<file path="src/rtl/gf_pcpi_pkg.sv">
// Shared types and constants for the PCPI initiator.
// Includes an R-type instruction builder.
package gf_pcpi_pkg;

    typedef enum logic [1:0] {
        ST_IDLE,
        ST_ISSUE,
        ST_RESP
    } state_t;

    localparam logic [6:0] OPCODE_R = 7'b0110011;
    localparam logic [6:0] FUNCT7_G = 7'b0000100;
    localparam logic [6:0] FUNCT7_M = 7'b0000001;

    function automatic logic [31:0] mk_rtype(
        input logic [6:0] funct7,
        input logic [4:0] rs2,
        input logic [4:0] rs1,
        input logic [2:0] funct3,
        input logic [4:0] rd
    );
        return {funct7, rs2, rs1, funct3, rd, OPCODE_R};
    endfunction

endpackage

</file>
<file path="src/rtl/gf_pcpi_initiator.sv">
// PCPI master: issues one host command at a time to a coprocessor,
// applies wait/timeout semantics and returns the result or a timeout.
module gf_pcpi_initiator
    import gf_pcpi_pkg::*;
#(
    parameter int TIMEOUT = 16,
    parameter int CNT_W   = 16
) (
    input  logic             clk,
    input  logic             resetn,
    input  logic             cmd_valid,
    output logic             cmd_ready,
    input  logic [31:0]      cmd_insn,
    input  logic [31:0]      cmd_rs1,
    input  logic [31:0]      cmd_rs2,
    output logic             rsp_valid,
    input  logic             rsp_ready,
    output logic [31:0]      rsp_rd,
    output logic             rsp_wr,
    output logic             rsp_timeout,
    output logic [CNT_W-1:0] rsp_cycles,
    output logic             pcpi_valid,
    output logic [31:0]      pcpi_insn,
    output logic [31:0]      pcpi_rs1,
    output logic [31:0]      pcpi_rs2,
    input  logic             pcpi_wr,
    input  logic [31:0]      pcpi_rd,
    input  logic             pcpi_wait,
    input  logic             pcpi_ready,
    output logic [31:0]      stat_done,
    output logic [31:0]      stat_timeout
);

    localparam int TW = $clog2(TIMEOUT + 1);
    localparam logic [TW-1:0] TMO_INIT = TW'(TIMEOUT - 1);

    state_t state, state_nx;
    logic [TW-1:0] tmo_cnt;
    logic accept, done, expire;

    always_comb begin
        state_nx   = state;
        cmd_ready  = 1'b0;
        pcpi_valid = 1'b0;
        rsp_valid  = 1'b0;
        accept     = 1'b0;
        done       = 1'b0;
        expire     = 1'b0;
        unique case (state)
            ST_IDLE: begin
                cmd_ready = 1'b1;
                if (cmd_valid) begin
                    accept   = 1'b1;
                    state_nx = ST_ISSUE;
                end
            end
            ST_ISSUE: begin
                pcpi_valid = 1'b1;
                // completion takes priority over a coincident expiry
                if (pcpi_ready) begin
                    done     = 1'b1;
                    state_nx = ST_RESP;
                end else if (tmo_cnt == '0 && !pcpi_wait) begin
                    expire   = 1'b1;
                    state_nx = ST_RESP;
                end
            end
            ST_RESP: begin
                rsp_valid = 1'b1;
                if (rsp_ready) state_nx = ST_IDLE;
            end
            default: state_nx = ST_IDLE;
        endcase
    end

    always_ff @(posedge clk) begin
        if (!resetn) begin
            state        <= ST_IDLE;
            tmo_cnt      <= '0;
            pcpi_insn    <= '0;
            pcpi_rs1     <= '0;
            pcpi_rs2     <= '0;
            rsp_rd       <= '0;
            rsp_wr       <= 1'b0;
            rsp_timeout  <= 1'b0;
            rsp_cycles   <= '0;
            stat_done    <= '0;
            stat_timeout <= '0;
        end else begin
            state <= state_nx;
            if (accept) begin
                pcpi_insn  <= cmd_insn;
                pcpi_rs1   <= cmd_rs1;
                pcpi_rs2   <= cmd_rs2;
                tmo_cnt    <= TMO_INIT;
                rsp_cycles <= '0;
            end
            if (state == ST_ISSUE) begin
                if (rsp_cycles != '1) rsp_cycles <= rsp_cycles + CNT_W'(1);
                tmo_cnt <= pcpi_wait ? TMO_INIT : tmo_cnt - TW'(1);
            end
            if (done) begin
                rsp_wr      <= pcpi_wr;
                rsp_rd      <= pcpi_wr ? pcpi_rd : 32'h0;
                rsp_timeout <= 1'b0;
                stat_done   <= stat_done + 32'd1;
            end
            if (expire) begin
                rsp_wr       <= 1'b0;
                rsp_rd       <= 32'h0;
                rsp_timeout  <= 1'b1;
                stat_timeout <= stat_timeout + 32'd1;
            end
        end
    end

endmodule

</file>
<file path="config.mk">
export PLATFORM = asap7
export DESIGN_NAME = gf_pcpi_initiator
export DESIGN_NICKNAME = d
export VERILOG_FILES = /design/src/rtl/gf_pcpi_pkg.sv /design/src/rtl/gf_pcpi_initiator.sv
export SDC_FILE = /design/constraint.sdc
export NUM_CORES = 1
export LEC_CHECK = 0
export BUFFER_PORTS_ARGS = -buffer_cell BUFx4_ASAP7_75t_R
export CAP_MARGIN = 20
export CORE_ASPECT_RATIO = 1.2
export CORE_MARGIN = 2
export CORE_UTILIZATION = 35
export CORNER = BC
export CTS_BUF_LIST = BUFx4_ASAP7_75t_R
export DETAILED_ROUTE_END_ITERATION = 12
export MAX_ROUTING_LAYER = M5
export PLACE_DENSITY = 0.58
export SLEW_MARGIN = 15
export SYNTH_ARGS = -nofsm -noshare
export SYNTH_HDL_FRONTEND = slang
export SYNTH_SLANG_ARGS = --single-unit
</file>
<file path="constraint.sdc">
# times in ps, capacitances in fF
create_clock -name clk -period 240 [get_ports clk]
set_clock_uncertainty 5 [all_clocks]
set_input_delay 24 -clock clk [delete_from_list [all_inputs] [get_ports clk]]
set_output_delay 24 -clock clk [all_outputs]
set_load 3 [all_outputs]
</file>
Word-level counts from Yosys, hierarchy flattened
Index checks and enable logic that the tools add are counted.

storage, ports and cells
  bits in registers = 217
  bits of input ports = 135
  output and inout bits = 213
  word-level logic and storage cells = 54

operators by class
  $add $sub $neg = 4
  equality and inequality tests = 6
  muxes and demuxes = 24
  bitwise logic cells = 1
  reductions and logical operators = 8

operators with widths
  kind                                               number
  adder 32 x 1 -> 32 bit (second input constant)     2
  2-to-1 mux 16 bit                                  3
  2-to-1 mux 32 bit                                  1
  adder 16 x 1 -> 16 bit (second input constant)     1
  inequality test 16 bit (second input constant)     1
  2-to-1 mux 5 bit                                   3
  2-to-1 mux 1 bit                                   12
  2-to-1 mux 2 bit                                   4
  one-hot mux 2 bit (3 select lines)                 1
  logical NOT 5 bit                                  1
  subtractor 5 x 1 -> 5 bit (second input constant)  1
  inequality test 2 bit (second input constant)      2
  nonzero test 2 bit                                 2
  inequality test 3 bit (second input constant)      1
  AND reduction 3 bit                                1
  == test 2 x 1 -> 1 bit (second input constant)     1
  == test 2 bit (second input constant)              1
  logical NOT 2 bit                                  1
  OR reduction 2 bit                                 1
  logical AND 1 bit                                  1
  logical NOT 1 bit                                  1
  NOT 1 bit                                          1

Longest topological paths before layout
Gate-level depths: netlist (run 1).

  depth after elaboration = 6
  gate-level depth with buffers = 7
  depth with buffers taken out = 6

Worst setup path after synthesis (run 1)
Ideal clock, no wire load.

  path type = register -> register
  from = reg rsp_cycles[3]
  to = reg rsp_cycles[14]
  data arrival time = 218.0 ps
  required time = 225.8 ps
  setup slack = 7.8 ps
  stages on the path, launching flop included = 8
  buffers on the path = 2
  cell sequence = DFFHQNx1 OR5x1 BUFx3 OR5x1 BUFx6f OR4x1 AO21x1 AO32x1

between the ends
  cells in the longest elaborated chain, start to end = 3

ends and longest elaborated chain
  item                                                              RTL line                 RTL
  from (decl)                                                       gf_pcpi_initiator.sv:21  output logic [CNT_W-1:0] rsp_cycles,
  from (signal assigned)                                            gf_pcpi_initiator.sv:99  if (rsp_cycles != '1) rsp_cycles <= rsp_cycles + CNT_W'(1);
  adder 16 x 1 -> 16 bit or inequality test 16 bit (tied branches)  gf_pcpi_initiator.sv:99
  2-to-1 mux 16 bit *                                               gf_pcpi_initiator.sv:99
  2-to-1 mux 16 bit *                                               gf_pcpi_initiator.sv:98  if (state == ST_ISSUE) begin

Mark *: on every way between the ends. The rest lies on a longest branch, timed or not.
A chain may end at the register's enable or synchronous reset.

Worst setup path after layout (run 1)
  from = reg state[0]
  to = out pcpi_valid

between the ends
  cells in the longest elaborated chain, start to end = 2

ends and longest elaborated chain
  item                    RTL line                 RTL
  from (decl)             gf_pcpi_initiator.sv:37  state_t state, state_nx;
  from (signal assigned)  gf_pcpi_initiator.sv:90  state <= state_nx;
  == test 2 x 1 -> 1 bit  gf_pcpi_initiator.sv:49  unique case (state)
  2-to-1 mux 1 bit        gf_pcpi_initiator.sv:49
  to (decl)               gf_pcpi_initiator.sv:22  output logic pcpi_valid,

No other way between the ends.

==> results.md, run 1 <==
- The tree is rooted in a BUFx4_ASAP7_75t_R.
- The synthesized-area fraction occupied by and/or/nand/nor cells is 0.264.
- Data arrives at the worst endpoint at approximately 200 ps.
- The fraction of synthesis flops using an asynchronous set or reset pin is 0.
- The highest net fanout along the worst path is 11.
- The number of iterations in the first detailed-routing pass is 4.
- Setup repair after global routing left no endpoint under its margin.
- The area of the die is 598 um2.
- In the routed design, unresolved DRC markers number 0.
- Synthesis instantiated 30 different standard cells from the library.
- The synthesized design contains ~220 register bits.
- Ranked by total cell area, the synthesized netlist is headed by DFFHQNx1_ASAP7_75t_R 43%, OA211x2_ASAP7_75t_R 8.0%, INVx1_ASAP7_75t_R 6.9%.
- The mapped netlist covers 146 um2.
- Dividing the detail-routed wire length by the instance count gives around 2.2 um.
- The type of the setup path with the least slack is flip-flop to primary output.
- The largest family of logic cells by synthesized area is simple AND/OR/NAND/NOR gates.
- Headroom to the max-slew limit came out at 0.711.
- The flow ran to the end, and the final reports show no timing, DRC or antenna violations.
- The maximum vdd drop is around 5500 uV.
- Pin placement for this block handled 348 I/O pins.
- The tightest min-delay check is of the input port to flip-flop type.
- The die is approximately 23 um wide.
- Once detail routing completed, the nets flagged for antenna violations numbered 0.
- The leakage component of the power is 149 nW.
- For the worst-skew pair, the clock arrives at the later sink with an insertion delay of approximately 70 ps.
- For the worst flop-to-flop path, the logic depth is 5.
- The worst hold path was traced through 4 stages.
- Static timing analysis puts the maximum clock frequency at 4430 MHz.
- STA classifies the critical path startpoint as a flip-flop.
- The via count of the first global-routing pass was 12762.
- The first-pass GRT wire length is about 7 mm.
- For this run, the slowest stage of the critical path takes 42 ps.
- The library cell contributing the largest single delay on the critical path is DFFHQNx1_ASAP7_75t_R.
- From synthesis to final layout, the design area changed by 50.0%.
- The iteration-0 DRC count of the detailed router is 269.
- Traced cell by cell, the critical path runs through INVx2 -> BUFx3 -> NAND2x1 -> INVx3 -> BUFx4.
- The global-route usage over all layers is 0.117.
- At the pin with the least slew margin, the transition time is 92.4 ps.
- The compound-cell area share of the yosys netlist is 0.176.
- Counting every instance in the synthesized netlist gives 1191.
- The wire-length estimate of the detail-placed layout is 3.28 mm.
- The post-layout minimum cycle time is 226 ps.
- The clock sink total is approximately 220.
- The maximum clock path buffer count is 3.
- The mean instance size in the synthesized netlist is between 0.1 and 0.15 um2.
- The starting density of the core is 0.356.
- Of the total synthesized cell area, the portion taken by XOR and XNOR cells is 0.0230.
- The number of port buffers is between 300 and 400.
- The repair_antennas step left the layout with diodes totalling 0.
- In the finished design, the share of the clock period the worst path needs comes to 0.942.
- For this run the aggregate overflow at the end of global routing stands at 0.
- The share of synthesized area occupied by flip-flops and latches is 0.432.
- The required time of the critical path is 211 ps.
- The total CTS buffers is 40.
- The category of the worst setup path capture point is a primary output.
- The wire length reported by the detailed router is 4.61 mm.
- The fraction of layout instances using a drive strength above 1 is 0.601.
- The finished layout holds 2116 standard cells, fillers aside.
- The pin count of the biggest net entering global routing is 64.
- For this run, the leading register cell type out of synthesis is DFFHQNx1_ASAP7_75t_R.
- The area share of the largest cell type after synthesis is 0.432.
- The number of levels the H-tree was split into is 2.
- Routability-driven placement finished with a final weighted congestion of roughly 0.61.
- The count of final max-slew check failures is 0.
- The number of hold violations in the final report came to 0.
- After floorplanning, the core was sized to cover roughly 410 um2.
- The clock tree from TritonCTS is built.
- Counting every net in the synthesized netlist gives 1326.
- The via density per instance is 6.34.
- The adder-cell share of the synthesized area is 0.
- The library cell with the largest summed area after synthesis is DFFHQNx1_ASAP7_75t_R.
- For this run, the number of Yosys warnings is 1.
- For this design the ratio of total power to cell area is 15400 mW/mm2.
- The count of placed standard cells including taps is 1687.
- In this run the vertical extent of the chip is between 20 and 30 um.
- In this run the core area contains 82 standard-cell rows.
- The number of buffers inserted to repair setup after CTS is 0.
- The count of endpoints failing setup in the final report is 0.
- After the last flow step, the layout net total stands at 2063.
- After clock tree synthesis, the clock-pin slew on the worst setup and hold paths is 14 ps.
- The accumulated negative setup slack is 0 ps.
- For this block, the via count after detailed routing is 13426.
- The total of max-cap violations is 0.
-- cell type report --
class                   count  area, um2
clock buffers              60       6.12
clock inverters             6      0.350
fillers                  2197        192
inverters                 230       10.1
multi-input cells         673       67.8
flip-flops and latches    217       63.3
well taps                 164       4.78
repair buffers            766       67.1
-- synth_stat cells (10+ instances only) --
| cell type | count |
|---|---|
| OAI21x1_ASAP7_75t_R | 21 |
| OA211x2_ASAP7_75t_R | 100 |
| OR4x1_ASAP7_75t_R | 42 |
| OR3x1_ASAP7_75t_R | 50 |
| AO21x1_ASAP7_75t_R | 52 |
| NAND2x1_ASAP7_75t_R | 10 |
| XNOR2x2_ASAP7_75t_R | 21 |
| DFFHQNx1_ASAP7_75t_R | 217 |
| NOR2x1_ASAP7_75t_R | 20 |
| AND2x2_ASAP7_75t_R | 62 |
| INVx1_ASAP7_75t_R | 230 |
| OA21x2_ASAP7_75t_R | 37 |
| AND3x1_ASAP7_75t_R | 85 |
| OR2x2_ASAP7_75t_R | 113 |
| OR5x1_ASAP7_75t_R | 20 |
| BUFx2_ASAP7_75t_R | 69 |
-- critical path: cells and delay by family, from the launching register on --
kind                   cells  cell delay (ps)
buffers and inverters      4               70
and+or+nand+nor            1               14
DFF                        1               42
-- power by group --
| part | internal (mW) | leakage, nW | switching [mW] |
|---|---|---|---|
| clock network | 0.596 | 4.76 | 0.515 |
| logic | 0.479 | 109 | 0.321 |
| registers | 1.46 | 35.4 | 0.0223 |
-- final timing paths --
path                        startpoint                          to  slack [ps]
min reg2reg  rsp_cycles[15]$_SDFF_PN0_   rsp_cycles[15]$_SDFF_PN0_          39
max reg2reg  stat_done[1]$_SDFFE_PN0P_  stat_done[23]$_SDFFE_PN0P_          18
min                             resetn  stat_done[25]$_SDFFE_PN0P_           4
max              state[0]$_SDFFE_PN0P_                  pcpi_valid          14
-- state kept, by name (all words and copies together) (netlist names) --
name	count
rsp_wr	1
pcpi_insn	32
stat_timeout	32
state	2
rsp_cycles	16
rsp_timeout	1
tmo_cnt	5
pcpi_rs2	32
pcpi_rs1	32
stat_done	32
rsp_rd	32
-- metrics by stage --
step / area (um2) / worst slack, ps / power, mW / util / hold WS (ps)
floorplan: 146 / 7.80 / 1.92 / - / 27.8
global placement: 187 / 15.9 / 2.16 / 0.454 / 38.1
detailed placement: 187 / 17.1 / 2.17 / 0.454 / 39.2
CTS: 219 / 2.03 / 3.41 / 0.532 / -15.0
global route: 220 / 1.62 / 3.50 / 0.534 / 0.693
finish: 220 / 14.0 / 3.39 / 0.534 / 4.30
-- repair_timing --
| item | in CTS | in global routing |
|---|---|---|
| endpoints found under the hold margin | 151 | 7 |
| pin swaps | 0 | 0 |
| hold buffers | 352 | 11 |
| setup endpoints to repair | 1 | 1 |
| resized for setup | 1 | 2 |
-- layer usage --
layer | GRT usage | up-vias | routed length [um]
M6 | - | 0 | 0
M7 | - | - | 0
M1 | - | 5435 | -
M5 | 0.0313 | 0 | 258
M2 | 0.188 | 6933 | 1680
M4 | 0.0362 | 248 | 505
M3 | 0.183 | 810 | 2170
-- layout by cell type (no fill, tap or decap), types with 6 or more instances in the layout --
cell / netlist / layout
OAI21x1_ASAP7_75t_R: 21 / 21
AO21x1_ASAP7_75t_R: 52 / 52
NOR2x1_ASAP7_75t_R: 20 / 20
INVx1_ASAP7_75t_R: 230 / 228
BUFx4_ASAP7_75t_R: 0 / 407
BUFx6f_ASAP7_75t_R: 1 / 6
OR5x1_ASAP7_75t_R: 20 / 20
DFFHQNx1_ASAP7_75t_R: 217 / 217
OR2x2_ASAP7_75t_R: 113 / 113
NAND2x1_ASAP7_75t_R: 10 / 9
OA211x2_ASAP7_75t_R: 100 / 100
AND5x1_ASAP7_75t_R: 6 / 6
INVx2_ASAP7_75t_R: 0 / 7
BUFx2_ASAP7_75t_R: 69 / 363
AND3x1_ASAP7_75t_R: 85 / 84
AND2x2_ASAP7_75t_R: 62 / 62
BUFx3_ASAP7_75t_R: 1 / 50
OA21x2_ASAP7_75t_R: 37 / 37
XNOR2x2_ASAP7_75t_R: 21 / 21
AOI21x1_ASAP7_75t_R: 8 / 8
OR4x1_ASAP7_75t_R: 42 / 42
OR3x1_ASAP7_75t_R: 50 / 50
AND4x1_ASAP7_75t_R: 7 / 7
-- cell families after synthesis --
kind of cell	Yosys count
AO/OA/AOI/OAI	232
XOR/XNOR	21
buffers and inverters	301
flip-flops	217
AND/OR/NAND/NOR	420
(Power assumes the default switching activity.)
==> run 2: changes to the inputs <==
--- a/config.mk
+++ b/config.mk
@@ -15,6 +15,7 @@
 export DETAILED_ROUTE_END_ITERATION = 12
 export MAX_ROUTING_LAYER = M5
 export PLACE_DENSITY = 0.58
+export REMOVE_ABC_BUFFERS = 1
 export SLEW_MARGIN = 15
 export SYNTH_ARGS = -nofsm -noshare
 export SYNTH_HDL_FRONTEND = slang
==> run 2 against run 1 <==
Effect of this change:
- first-iteration DRC count rose by 12%
- total power fell by 0.55%
- combinational power rose by 2%
- sequential cell count did not move
- the run now ends with negative setup slack unresolved
- clock power about the same
- via count up 0.54%
- worst hold slack got worse by 1.0 ps
- wire length grew 0.85%
==> results.md, run 2 (synthesis gave the netlist of run 1 again) <==
- The run finished, with violations left.
- The checks that failed: negative setup slack.
- The count of endpoints failing setup in the final report was 74 (+74).
- The worst register-to-register path begins at state[0]$_SDFFE_PN0P_.
- The transition at the pin with the smallest max-transition slack came to 264 ps (+172 ps).
- The power density of the placed cells is 15400 mW/mm2 (-0.28%).
- The relative slew slack is 0.175 (-0.536).
- The fraction of layout instances using a drive strength above 1 is 0.599 (-0.00205).
- The type of the setup path with the least slack is flip-flop to flip-flop.
- The highest net fanout along the worst path came to 99 (+88).
- The via density per instance came to 6.42 (+1.3%).
- The horizontal die dimension came to 22.7 um (unchanged).
- The number of top-level pins was 348 (unchanged).
- The number of cells on the worst reg-to-reg path was 6 (+1).
- The post-layout minimum cycle time is 288 ps (+61.6 ps).
- The number of nets with antenna violations after routing is 0 (unchanged).
- The maximum vdd drop is 6220 uV (+13%).
- The total cell area at the placement stage is 186 um2 (-0.25%).
- The worst-skew pair later-pin latency is 71 ps (about the same).
- The total number of placement rows is 82 (unchanged).
- The total power is 3.37 mW (-0.55%).
- The total of max-cap violations was 0 (unchanged).
- The final cell utilization of the core was 0.532 (-0.00142).
- TritonCTS built the clock tree.
- The startpoint identified for the worst hold timing path is cmd_valid.
- Setup repair after global routing left no endpoint under its margin.
- The worst setup path is captured at a flip-flop.
- The reg-to-reg endpoint is pcpi_rs2[16]$_SDFFE_PN0P_.
- The routed wire length on M3 is 2.08 mm (-4.1%).
- The starting density of the core is 0.356 (unchanged).
- The number of hold violations in the final report was 0 (unchanged).
- In the layout the commonest cells are 404 x BUFx4_ASAP7_75t_R, 360 x BUFx2_ASAP7_75t_R, 228 x INVx1_ASAP7_75t_R.
- The clock edge transition at the registers on the reported setup and hold paths is 14 ps (about the same).
- The worst setup path is launched from a flip-flop.
- The finished layout cell area is 219 um2 (-0.27%).
- The maximum frequency from static timing analysis was 3480 MHz (-21%).
- The net count of the finished layout is 2052 (-0.53%).
- The post-DP HPWL is 3.29 mm (about the same).
- The required time of the critical path is 300 ps (+89 ps).
- The number of port buffers is 347 (unchanged).
- The area growth from synthesis to layout is 49.7%.
- The final global-route overflow total is 0 (unchanged).
- The arrival time of the worst setup path was 347 ps (+151 ps).
- The number of levels the H-tree was split into is 2 (unchanged).
- The maximum clock path buffer count is 3 (unchanged).
- The library cell used most frequently in the layout, excluding fill and tap cells, is BUFx4_ASAP7_75t_R.
- The global-route usage over all layers came to 0.117 (-0.000310).
- The amount of wire on M4 after detailed routing is 620 um (+23%).
- The count of final max-slew check failures came to 0 (unchanged).
- The cell depth of the worst min-delay path is 4 (unchanged).
- The path with the worst hold slack has its endpoint at rsp_cycles[14]$_SDFF_PN0_.
- The number of iterations in the first detailed-routing pass is 4 (unchanged).
- The iteration-0 DRC count of the detailed router is 300 (+12%).
- The total CTS buffers was 39 (-2.5%).
- The total via count after detailed routing came to 13498 (+0.54%).
- The worst slack at placement is 5.87 ps (-11.2 ps).
- The final worst setup slack came to -47.6 ps (-61.6 ps).
- The leakage component of the power is 149 nW (-0.19%).
- The via count of the first global-routing pass is 12724 (-0.30%).
- The total routed wire length on the M2 layer was 1.69 mm (+0.48%).
- The first-pass GRT wire length is 6.93 mm (-0.66%).
- The post-route DRC violation count is 0 (unchanged).
- The classification of the worst-slack hold path is input port to flip-flop.
- The antenna cell count is 0 (unchanged).
- The area of the die is 598 um2 (unchanged).
- The core box area is 411 um2 (unchanged).
- The clock sink total came to 217 (unchanged).
- The wire length reported by the detailed router is 4.65 mm (+0.85%).
- The pin count of the biggest net entering global routing was 100 (+56%).
- The routed wirelength normalized by instance count is 2.21 um (+1.6%).
- The placer congestion estimate came to 0.602 (-2.1%).
- The root buffer selected by CTS is BUFx4_ASAP7_75t_R.
- The worst reg-to-reg setup slack is -48 ps (-66 ps).
- The share of the clock period used by the worst path is 1.20 (+0.257).
- The die span in y is 26.4 um (unchanged).
## run 2: cell types whose count changed in the layout (fill, tap and decap cells not counted), sizes merged
cell,change
BUF,-13
INV,-2
## run 2: metal layers
metal  track usage  share of wire
M7               -              0
M6               -              0
M5          0.0316          0.056
M4          0.0488           0.13
M3           0.173           0.45
M2           0.187           0.36
## run 2: timing repair
action | 4_1_cts | 5_1_grt
endpoints found under the setup margin | 1 | 58
setup buffers | 1 | 2
pin swaps | 0 | 4
endpoints found under the hold margin | 142 | 11
hold buffers | 350 | 10
resized for setup | 6 | 4
## run 2: final cells by class
class,count,area [um2]
clock buffer,57,5.82
clock inverter,4,0.248
fill,2052,192
inverter,230,10.1
multi-input combinational,673,67.9
sequential,217,63.3
tap,164,4.78
timing repair buffer,756,66.9
## run 2: where the power goes
group | switching [mW] | total (mW) | internal [mW]
logic | 0.322 | 0.816 | 0.494
clock network | 0.511 | 1.08 | 0.565
registers | 0.0228 | 1.48 | 1.46
## run 2: stage by stage
stage / hold WS [ps] / TNS (ps) / cells
2_1_floorplan: 18.5 / -8841 / 1120
3_3_place_gp: 35.9 / 0 / 1677
3_5_place_dp: 36.0 / 0 / 1677
4_1_cts: -14.6 / 0 / 2089
5_1_grt: 0.431 / 0 / 2101
6_report: 3.29 / -2116 / 2101
## run 2: worst max path at each step
stage                                 end  depth (start not counted)  slack [ps]                      start
6_report        pcpi_rs2[16]$_SDFFE_PN0P_                          6         -48      state[0]$_SDFFE_PN0P_
5_1_grt                        pcpi_valid                          6         0.8      state[0]$_SDFFE_PN0P_
4_1_cts                        pcpi_valid                          6        0.05      state[0]$_SDFFE_PN0P_
3_5_place_dp   stat_done[23]$_SDFFE_PN0P_                          5           6  stat_done[1]$_SDFFE_PN0P_
3_3_place_gp   stat_done[23]$_SDFFE_PN0P_                          5           8  stat_done[1]$_SDFFE_PN0P_
2_1_floorplan     tmo_cnt[3]$_SDFFE_PN0P_                          5        -115      state[1]$_SDFFE_PN0P_
## run 2: worst max-delay path, cell delays in order (launching register included)
cell and delay, ps:
DFFHQNx2_ASAP7_75t_R 47, BUFx3_ASAP7_75t_R 20, AND3x2_ASAP7_75t_R 17, BUFx24_ASAP7_75t_R 21
OR2x2_ASAP7_75t_R 47, OA211x2_ASAP7_75t_R 27, BUFx2_ASAP7_75t_R 15
